### src/rtl/recoded_float64_to_any_seq.sv
// Multi-cycle converter from recoded float64 to uint32/int32/uint64/int64 with valid/ready on both sides.
// Define RECF64_TO_ANY_BARREL_EN to replace the iterative SHIFT state with a full barrel shift at accept.
module recoded_float64_to_any_seq #(
  parameter int SHIFT_STEP = 8,
  parameter int INT_WIDTH  = 64
) (
  input  logic                 clk,
  input  logic                 reset,
  input  logic                 in_valid,
  output logic                 in_ready,
  input  logic [64:0]          in,
  input  logic [1:0]           roundingMode,
  input  logic [1:0]           typeOp,
  output logic                 out_valid,
  input  logic                 out_ready,
  output logic [INT_WIDTH-1:0] out,
  output logic [4:0]           exceptionFlags
);

  localparam int ACC_W = INT_WIDTH + 52;

  localparam logic [1:0] RM_NEAR_EVEN = 2'd0;
  localparam logic [1:0] RM_MIN_MAG   = 2'd1;
  localparam logic [1:0] RM_MIN       = 2'd2;

  localparam logic [1:0] TYPE_UINT32 = 2'd0;
  localparam logic [1:0] TYPE_INT32  = 2'd1;
  localparam logic [1:0] TYPE_UINT64 = 2'd2;

  typedef enum logic [1:0] {
    IDLE,
    SHIFT,
    ROUND,
    DONE
  } state_t;

  state_t             state_q, state_d;
  logic [ACC_W-1:0]   acc_q, acc_d;
  logic signed [12:0] e_q, e_d;
  logic               sign_q, sign_d;
  logic               zero_q, zero_d;
  logic               inf_q, inf_d;
  logic               nan_q, nan_d;
  logic [1:0]         typ_q, typ_d;
  logic [1:0]         rm_q, rm_d;
  logic [63:0]        out_q, out_d;
  logic [4:0]         flags_q, flags_d;

`ifndef RECF64_TO_ANY_BARREL_EN
  localparam logic [6:0] STEP = 7'(SHIFT_STEP);
  logic [6:0] cnt_q, cnt_d;
  logic [6:0] sh;
  assign sh = (cnt_q < STEP) ? cnt_q : STEP;
`endif

  // Operand decode used only on the accept cycle.
  logic [2:0]         in_cls;
  logic signed [12:0] in_e;
  logic               in_special;
  logic               in_shift;
  logic [ACC_W-1:0]   in_acc;

  assign in_cls     = in[63:61];
  assign in_e       = $signed({1'b0, in[63:52]}) - 13'sd2048;
  assign in_special = (in_cls == 3'b000) || (in_cls[2:1] == 2'b11);
  assign in_shift   = !in_special && (in_e > 13'sd0) && (in_e < 13'sd64);
  assign in_acc     = {{(INT_WIDTH-1){1'b0}}, 1'b1, in[51:0]};

  // Rounding and range check, evaluated from the registered operand during ROUND.
  logic [63:0] int_v;
  logic        guard;
  logic        sticky;
  logic        inc;
  logic [64:0] mag;
  logic        in_range;
  logic        invalid;
  logic [63:0] res_inv;
  logic [63:0] res_val;
  logic [63:0] res_pre;
  logic [63:0] res;

  // NOTE: every signal written in an always_comb gets a value on every path first, so no latches.
  always_comb begin
    int_v  = acc_q[ACC_W-1:52];
    guard  = acc_q[51];
    sticky = |acc_q[50:0];
    if (zero_q) begin
      int_v  = '0;
      guard  = 1'b0;
      sticky = 1'b0;
    end else if (e_q < 13'sd0) begin
      int_v = '0;
      if (e_q == -13'sd1) begin
        guard  = 1'b1;
        sticky = |acc_q[51:0];
      end else begin
        guard  = 1'b0;
        sticky = 1'b1;
      end
    end

    case (rm_q)
      RM_NEAR_EVEN: inc = guard & (sticky | int_v[0]);
      RM_MIN_MAG:   inc = 1'b0;
      RM_MIN:       inc = sign_q & (guard | sticky);
      default:      inc = ~sign_q & (guard | sticky);
    endcase

    mag = {1'b0, int_v} + {64'd0, inc};

    case (typ_q)
      TYPE_UINT32: in_range = (!sign_q || mag == '0) && (mag <= 65'h0_FFFF_FFFF);
      TYPE_INT32:  in_range = sign_q ? (mag <= 65'h0_8000_0000) : (mag <= 65'h0_7FFF_FFFF);
      TYPE_UINT64: in_range = (!sign_q || mag == '0) && !mag[64];
      default:     in_range = sign_q ? (mag <= 65'h0_8000_0000_0000_0000)
                                     : (mag <= 65'h0_7FFF_FFFF_FFFF_FFFF);
    endcase

    invalid = nan_q || inf_q || (!zero_q && (e_q > 13'sd63)) || !in_range;

    // Saturation target: type max for NaN or positive, type min for negative.
    if (nan_q || !sign_q) begin
      case (typ_q)
        TYPE_UINT32: res_inv = 64'h0000_0000_FFFF_FFFF;
        TYPE_INT32:  res_inv = 64'h0000_0000_7FFF_FFFF;
        TYPE_UINT64: res_inv = 64'hFFFF_FFFF_FFFF_FFFF;
        default:     res_inv = 64'h7FFF_FFFF_FFFF_FFFF;
      endcase
    end else begin
      case (typ_q)
        TYPE_INT32: res_inv = 64'h0000_0000_8000_0000;
        2'd3:       res_inv = 64'h8000_0000_0000_0000;
        default:    res_inv = 64'd0;
      endcase
    end

    res_val = sign_q ? (64'd0 - mag[63:0]) : mag[63:0];
    res_pre = invalid ? res_inv : res_val;
    res     = typ_q[1] ? res_pre : {{32{res_pre[31]}}, res_pre[31:0]};
  end

  always_comb begin
    state_d = state_q;
    acc_d   = acc_q;
    e_d     = e_q;
    sign_d  = sign_q;
    zero_d  = zero_q;
    inf_d   = inf_q;
    nan_d   = nan_q;
    typ_d   = typ_q;
    rm_d    = rm_q;
    out_d   = out_q;
    flags_d = flags_q;
`ifndef RECF64_TO_ANY_BARREL_EN
    cnt_d   = cnt_q;
`endif
    case (state_q)
      IDLE: begin
        if (in_valid) begin
          sign_d = in[64];
          e_d    = in_e;
          zero_d = (in_cls == 3'b000);
          inf_d  = (in_cls == 3'b110);
          nan_d  = (in_cls == 3'b111);
          typ_d  = typeOp;
          rm_d   = roundingMode;
`ifdef RECF64_TO_ANY_BARREL_EN
          acc_d   = in_shift ? (in_acc << in_e[5:0]) : in_acc;
          state_d = ROUND;
`else
          acc_d   = in_acc;
          cnt_d   = in_e[6:0];
          state_d = in_shift ? SHIFT : ROUND;
`endif
        end
      end
`ifndef RECF64_TO_ANY_BARREL_EN
      SHIFT: begin
        acc_d = acc_q << sh;
        cnt_d = cnt_q - sh;
        if (cnt_d == 7'd0) state_d = ROUND;
      end
`endif
      ROUND: begin
        out_d   = res;
        flags_d = invalid ? 5'b10000 : {4'b0000, guard | sticky};
        state_d = DONE;
      end
      DONE: begin
        if (out_ready) state_d = IDLE;
      end
      default: state_d = IDLE;
    endcase
  end

  // NOTE: sequential state uses non-blocking assignments so every flop samples pre-edge values.
  always_ff @(posedge clk) begin
    if (reset) begin
      state_q <= IDLE;
      acc_q   <= '0;
      e_q     <= '0;
      sign_q  <= 1'b0;
      zero_q  <= 1'b0;
      inf_q   <= 1'b0;
      nan_q   <= 1'b0;
      typ_q   <= '0;
      rm_q    <= '0;
      out_q   <= '0;
      flags_q <= '0;
`ifndef RECF64_TO_ANY_BARREL_EN
      cnt_q   <= '0;
`endif
    end else begin
      state_q <= state_d;
      acc_q   <= acc_d;
      e_q     <= e_d;
      sign_q  <= sign_d;
      zero_q  <= zero_d;
      inf_q   <= inf_d;
      nan_q   <= nan_d;
      typ_q   <= typ_d;
      rm_q    <= rm_d;
      out_q   <= out_d;
      flags_q <= flags_d;
`ifndef RECF64_TO_ANY_BARREL_EN
      cnt_q   <= cnt_d;
`endif
    end
  end

  assign in_ready       = (state_q == IDLE);
  assign out_valid      = (state_q == DONE);
  assign out            = out_q;
  assign exceptionFlags = flags_q;

endmodule

### config.mk
export PLATFORM = asap7
export DESIGN_NAME = recoded_float64_to_any_seq
export DESIGN_NICKNAME = d
export VERILOG_FILES = /design/src/rtl/recoded_float64_to_any_seq.sv
export SDC_FILE = /design/constraint.sdc
export NUM_CORES = 1
export LEC_CHECK = 0
export BUFFER_PORTS_ARGS = -buffer_cell BUFx2_ASAP7_75t_R
export CAP_MARGIN = 20
export CORE_MARGIN = 2
export CORE_UTILIZATION = 62
export CORNER = BC
export DETAILED_ROUTE_END_ITERATION = 6
export GPL_TIMING_DRIVEN = 0
export PLACE_DENSITY = 0.83
export SKIP_LAST_GASP = 1
export SLEW_MARGIN = 20
export SYNTH_ARGS = -nofsm -noshare
export SYNTH_HDL_FRONTEND = slang
export SYNTH_SLANG_ARGS = --single-unit
### constraint.sdc
# times in ps, capacitances in fF
create_clock -name clk -period 660 [get_ports clk]
set_input_delay 66 -clock clk [delete_from_list [all_inputs] [get_ports clk]]
set_output_delay 66 -clock clk [all_outputs]
set_load 1 [all_outputs]
==> run_results.csv, run 1 <==
group,metric,value,unit
status,status,"finished, final reports clean",
critical_path,worstPathMaxFanout,10,
logic_synthesis,async_reset_ff_frac,0,
logic_synthesis,ys_warn_count,1,
floorplan,io_pins,144,
clocking,postCtsResizedCells,0,
routing,drt-initial-drc-count,908,
clocking,clkLatencyLatePin,65,ps
placement,dp.final_hpwl,7362,µm
logic_synthesis,synthTopCellsByArea,"DFFHQNx1 21%, OA21x2 8.2%, AO21x1 7.1%, AND2x2 7.1%, OA211x2 7.0%",
routing,drtPass1Iterations,5,
floorplan,fp.dieH,25.86,µm
sta,tns,0,ps
logic_synthesis,yosys.cell_count.top_type,"AO21x1",
critical_path,worstPathArrival,614,ps
routing,wl_m3,4407,µm
logic_synthesis,synth_seq_cells,211,
critical_path,max_stage_delay,51,ps
critical_path,required,722,ps
clocking,cts.clk_slew.worst_paths,14,ps
logic_synthesis,ys_seq_area_frac,0.2076,
logic_synthesis,syn_area_per_cell,0.1131,µm²
critical_path,crit_path_end_kind,"register",
routing,vias,27330,
floorplan,dieArea,668.8,µm²
floorplan,rows,80,
layout,area_growth,6.947,%
sta,finalSetupViolations,0,
sta,relSlewSlack,0.7816,
placement,place_congestion,0.7042,
logic_synthesis,synth_top_area_cell,"DFFHQNx1",
routing,wl,9361,µm
grt,grt_pass1_vias,23390,
routing,wl_m4,1622,µm
clocking,cts_root_buffer,"BUFx8",
logic_synthesis,synth_cells,2619,
sta,worst_pin_slew,69.89,ps
layout,fillers,2560,
layout,final_cell_area,316.9,µm²
routing,routedWlPerCell,3.179,µm
floorplan,start_util,0.6304,
grt,grt_pass1_wl,13470,µm
clocking,cts_buffers,14,
routing,antenna_left,0,
routing,vias_per_cell,9.279,
routing,drc,0,
sta,clock_skew,6.145,ps
floorplan,coreArea,470.1,µm²
sta,holdWs,17.71,ps
critical_path,startpoint_type,"register",
floorplan,dieWidth,25.86,µm
clocking,cts_buffer_depth,3,
sta,hold_violations,0,
logic_synthesis,synth_commonest_cells,"240 x AO21x1, 239 x AND2x2, 237 x OA21x2",
clocking,clock-sinks,211,
layout,diodes,0,
sta,fmax,1.811,GHz
min_path,hold_path_class,"input port to register",
grt,overflow,0,
sta,rsz0062_at_grt,"false",
power,peakVddDrop,7.796,mV
critical_path,criticalPathCategory,"register to register",
clocking,postCtsSetupRepairBufs,0,
sta,period_share,0.8365,
placement,place.port_buffers,140,
logic_synthesis,yosysTopAreaCellShare,0.2076,
logic_synthesis,synth_cell_types,43,
clocking,h-tree-depth,1,
flow_run,cap_viol_max_count,0,
clocking,cts.hold.buffers_added,0,
sta,maxSlewViolCount,0,
grt,grt_use_total,0.1576,
logic_synthesis,yosys_most_used_dff,"DFFHQNx1",
clocking,cts_tree,"done",
grt,grt_max_degree,25,
power,leakage,226.3,nW
critical_path,slowest_stage,"DFFHQNx1",
routing,highest_layer,"M7",
layout,nNetsFinal,2850,
logic_synthesis,synth_area,296.3,µm²
sta,finalWorstPathRequiredPeriod,552.1,ps
placement,placedInstanceArea,311.3,µm²
critical_path,critical_path.cell_chain,"NAND2x1 > BUFx3 > BUFx2 > OR5x1 > OR3x1 > BUFx2 > OR4x1 > OR2x2 > XNOR2x2 > AND4x1 > AND3x1 > AND4x1 > BUFx3 > AND4x1 > OA21x2 > BUFx6f > NOR3x1 > AO21x2 > BUFx3 > OA21x2",
routing,wl_m2,2802,µm
layout,drive_above_1_share,0.5009,
power,powerDensity,8813,nW/µm²
## report_power, final
part | internal (mW) | total [mW] | switching [mW] | leakage (nW)
sequential | 0.625 | 0.693 | 0.0679 | 34.3
clock | 0.214 | 0.401 | 0.187 | 5.20
combinational | 0.814 | 1.70 | 0.885 | 187
## sequential cells by signal, indices dropped and copies added (netlist names), 2 cells and up
name	count
acc_q	116
out	64
e_q	12
cnt_q	7
exceptionFlags	2
rm_q	2
state_q	2
typ_q	2
## critical path, delay by kind of cell, from the launching register on
family / cells / cell delay [ps]
xor+xnor: 1 / 25
simple gates: 10 / 262
buf+inv: 6 / 130
compound gates: 3 / 64
flops: 1 / 51
## per-layer routing
layer,global-route usage,up-vias
M4,0.05773,566
M1,-,9628
M7,0.0003330,-
M6,0.0006285,3
M2,0.3349,13960
M3,0.3267,3134
M5,0.04614,35
## metrics by stage
step,cells,total power [mW],worst slack (ps),utilization
3_3_place_gp,2921,2.354,122.7,0.6622
2_1_floorplan,2621,2.103,163.9,-
3_5_place_dp,2921,2.370,118.8,0.6622
5_1_grt,2945,2.844,99.04,0.6742
6_report,2945,2.793,107.9,0.6742
4_1_cts,2945,2.758,118.7,0.6742
## cell usage in the layout, fill, tap and decap left out, types with 44 or more instances in the layout
cell / instances
AO21x1: 240
BUFx2: 376
OR2x2: 167
AND3x1: 55
OR3x1: 111
XNOR2x2: 79
INVx1: 120
DFFHQNx1: 211
NAND2x1: 158
OA211x2: 178
OAI21x1: 46
NOR2x1: 137
AND2x2: 239
OAI22x1: 44
OA21x2: 237
OR4x1: 63
## kinds of logic (layout without fill, tap and decap cells)
group,Yosys count,in the layout,share of synthesized area
compound gates,897,897,0.3370
fa+ha+maj,1,1,0.0004428
buf+inv,383,547,0.08488
flops,211,211,0.2076
xor+xnor,107,107,0.05791
other cells,1,3,0.0001476
simple gates,1019,1019,0.3120
## final cells by class
| type | instances | area (µm²) | share of cell area |
|---|---|---|---|
| well taps | 160 | 4.666 | 0.01472 |
| repair buffers | 140 | 10.21 | 0.03220 |
| plain buffers | 263 | 19.90 | 0.06280 |
| inverters | 120 | 5.249 | 0.01656 |
| flip-flops and latches | 211 | 61.53 | 0.1941 |
| clock inverters | 3 | 0.5686 | 0.001794 |
| clock buffers | 21 | 5.059 | 0.01596 |
| tie cells | 3 | 0.1312 | 0.0004141 |
| multi-input cells | 2024 | 209.6 | 0.6614 |
## final timing paths
check / from / to / slack (ps) / cells after the start
max: e_q[11] / out[37] / 108 / 20
min: reset / cnt_q[5] / 18 / 3
max reg2reg: e_q[11] / out[37] / 108 / 20
min reg2reg: out[19] / out[19] / 40 / 1
Power figures use the tool's default switching activity.
==> run 2, diff against run 1 <==
--- a/config.mk
+++ b/config.mk
@@ -5,14 +5,15 @@
 export SDC_FILE = /design/constraint.sdc
 export NUM_CORES = 1
 export LEC_CHECK = 0
+export ABC_AREA = 1
 export BUFFER_PORTS_ARGS = -buffer_cell BUFx2_ASAP7_75t_R
 export CAP_MARGIN = 20
 export CORE_MARGIN = 2
-export CORE_UTILIZATION = 62
+export CORE_UTILIZATION = 63
 export CORNER = BC
 export DETAILED_ROUTE_END_ITERATION = 6
 export GPL_TIMING_DRIVEN = 0
-export PLACE_DENSITY = 0.83
+export PLACE_DENSITY = 0.84
 export SKIP_LAST_GASP = 1
 export SLEW_MARGIN = 20
 export SYNTH_ARGS = -nofsm -noshare
==> constraint.sdc (replaced) <==
# times in ps, capacitances in fF
create_clock -name clk -period 530 [get_ports clk]
set_input_delay 53 -clock clk [delete_from_list [all_inputs] [get_ports clk]]
set_output_delay 53 -clock clk [all_outputs]
set_load 1 [all_outputs]
==> run 2 against run 1 <==
Flip-flop and latch count unchanged. Hold slack got worse by 18 ps. Synthesized cell count rose by 8.9%. Area after synthesis up 3.7%. Clock skew rose by 1.3 ps. The run now ends with negative hold slack unresolved. Largest power group unchanged.
==> run_results.csv, run 2 <==
group,metric,value,unit
status,status,"finished with violations",
status,violations,"negative hold slack",
floorplan,io_pins,144,
sta,hold_violations,1,
clocking,cts.clk_slew.worst_paths,20,ps
placement,placed_cells,3155,
logic_synthesis,syn_area_per_cell,0.1078,µm²
critical_path,max_stage_delay,49,ps
logic_synthesis,synthTopCellsByArea,"DFFHQNx1 20%, AO21x1 13%, NOR2x1 11%, AND2x2 7.6%, AOI21x1 5.0%",
min_path,hold_path_class,"input port to register",
logic_synthesis,yosysTopAreaCellShare,0.2001,
critical_path,required,581,ps
sta,relSlewSlack,0.7473,
grt,grt_pass1_vias,23520,
critical_path,worstPathArrival,576,ps
logic_synthesis,synth_cells,2852,
grt,grt_use_total,0.1487,
grt,grt_pass1_wl,12910,µm
power,p_total,2.849,mW
logic_synthesis,yosys.cell_count.top_type,"AO21x1",
clocking,cts_root_buffer,"BUFx8",
floorplan,dieArea,680.7,µm²
sta,rsz0062_at_grt,"true",
logic_synthesis,synth_seq_cells,211,
clocking,clkLatencyLatePin,68,ps
floorplan,dieWidth,26.09,µm
routing,vias_per_cell,8.244,
layout,mostFrequentLayoutCells,"457 x AO21x1, 373 x NOR2x1, 338 x INVx1",
placement,place.port_buffers,139,
layout,final_cell_area,335.6,µm²
sta,holdWs,-0.4993,ps
clocking,clock-sinks,211,
clocking,cts_buffers,14,
logic_synthesis,synth_area,307.4,µm²
sta,clock_skew,7.453,ps
grt,grt_max_degree,26,
placement,placedInstanceArea,322.4,µm²
layout,nNetsFinal,3138,
routing,drtPass1Iterations,4,
power,leakage,233.3,nW
critical_path,criticalPathCategory,"register to register",
sta,setup_slack,4.918,ps
routing,routedWlPerCell,2.752,µm
placement,place_congestion,0.6546,
sta,worst_pin_slew,80.88,ps
routing,antenna_left,0,
critical_path,crit_path_end_kind,"register",
flow_run,cap_viol_max_count,0,
layout,post-route-util,0.6964,
layout,diodes,0,
clocking,h-tree-depth,1,
logic_synthesis,synth_cell_types,44,
critical_path,slowest_stage,"DFFHQNx2",
floorplan,coreArea,481.8,µm²
logic_synthesis,synth_commonest_cells,"457 x AO21x1, 379 x NOR2x1, 340 x INVx1",
power,peakVddDrop,7.704,mV
placement,dp_slack,-36.54,ps
layout,drive_above_1_share,0.3306,
critical_path,crit_family,"simple AND/OR/NAND/NOR gates",
placement,dp.final_hpwl,7140,µm
routing,drt-initial-drc-count,629,
grt,overflow,0,
critical_path,worstPathMaxFanout,6,
clocking,cts_buffer_depth,3,
routing,vias,26670,
layout,area_growth,9.153,%
floorplan,rows,81,
layout,stdcell_count,3235,
logic_synthesis,synth_top_area_cell,"DFFHQNx1",
routing,drc,0,
logic_synthesis,ys_seq_area_frac,0.2001,
floorplan,fp.dieH,26.09,µm
sta,finalWorstPathRequiredPeriod,525.1,ps
logic_synthesis,ys_warn_count,1,
clocking,cts_tree,"done",
logic_synthesis,yosys_most_used_dff,"DFFHQNx1",
logic_synthesis,async_reset_ff_frac,0,
critical_path,startpoint_type,"register",
sta,maxSlewViolCount,0,
layout,largest_reg_flops,116,
floorplan,start_util,0.6380,
sta,period_share,0.9907,
layout,final_common_cell,"AO21x1",
layout,regMostFlops,"acc_q",
sta,fmax,1.904,GHz
sta,finalSetupViolations,0,
sta,tns,0,ps
critical_path,critPathBufInv,6,
routing,wl,8903,µm
power,powerDensity,8489,nW/µm²
critical_path,crit_top_cell,"NAND2x1",
[run 2: cell types whose count changed in the layout (fill, tap and decap cells not counted), sizes merged, moves of 48 or more]
cell | previous run | this run
INV | 122 | 347
AOI21 | 23 | 133
OA211 | 178 | 38
OR4 | 63 | 15
OA21 | 237 | 132
OR2 | 167 | 3
OR3 | 113 | 2
AO21 | 243 | 457
AO22 | 1 | 73
NOR2 | 138 | 397
[run 2: what timing repair did]
| action | in CTS | in global routing |
|---|---|---|
| cloned | 1 | 4 |
| setup buffers | 10 | 36 |
| setup endpoints to repair | 63 | 62 |
| pin swaps | 7 | 28 |
| resized for setup | 2 | 36 |
| hold buffers | 5 | 0 |
| hold endpoints to repair | 5 | 0 |
[run 2: worst paths after layout]
path / from / end / slack [ps] / depth (start not counted)
worst max-delay path: acc_q[40] / out[17] / 5 / 29
worst min-delay path: in[64] / sign_q / -0.5 / 2
worst min register to register: exceptionFlags[4] / exceptionFlags[4] / 41 / 1
worst max register to register: acc_q[40] / out[17] / 5 / 29
[run 2: cells by family (layout without fill, tap and decap cells)]
logic type | count (synthesis) | after routing | share of synthesized area
buf+inv | 540 | 758 | 0.09926
xor+xnor | 102 | 102 | 0.05335
simple gates | 1048 | 1049 | 0.3258
flops | 211 | 211 | 0.2001
compound gates | 950 | 950 | 0.3214
other cells | 1 | 3 | 0.0001423
[run 2: final cells by class]
| class | count | area, µm² |
|---|---|---|
| plain buffers | 194 | 16.20 |
| clock buffers | 22 | 5.788 |
| clock inverters | 2 | 0.3937 |
| fillers | 2567 | 146.3 |
| inverters | 346 | 15.28 |
| multi-input cells | 2101 | 216.3 |
| flip-flops and latches | 211 | 61.56 |
| well taps | 162 | 4.724 |
| tie cells | 3 | 0.1312 |
| repair buffers | 194 | 15.21 |
[run 2: layer usage]
| layer | vias up | global-route usage | wire, µm |
|---|---|---|---|
| M3 | 2467 | 0.3146 | 4357 |
| M4 | 393 | 0.03568 | 1250 |
| M2 | 13900 | 0.3155 | 2730 |
| M1 | 9908 | - | - |
| M5 | 6 | 0.05593 | 562 |
| M6 | 0 | 0 | 2 |
| M7 | - | 0 | 0 |
[run 2: power by group]
part           internal, mW  switching (mW)
combinational         0.630           0.867
sequential            0.749          0.0620
clock                 0.306           0.236
total                  1.68            1.16
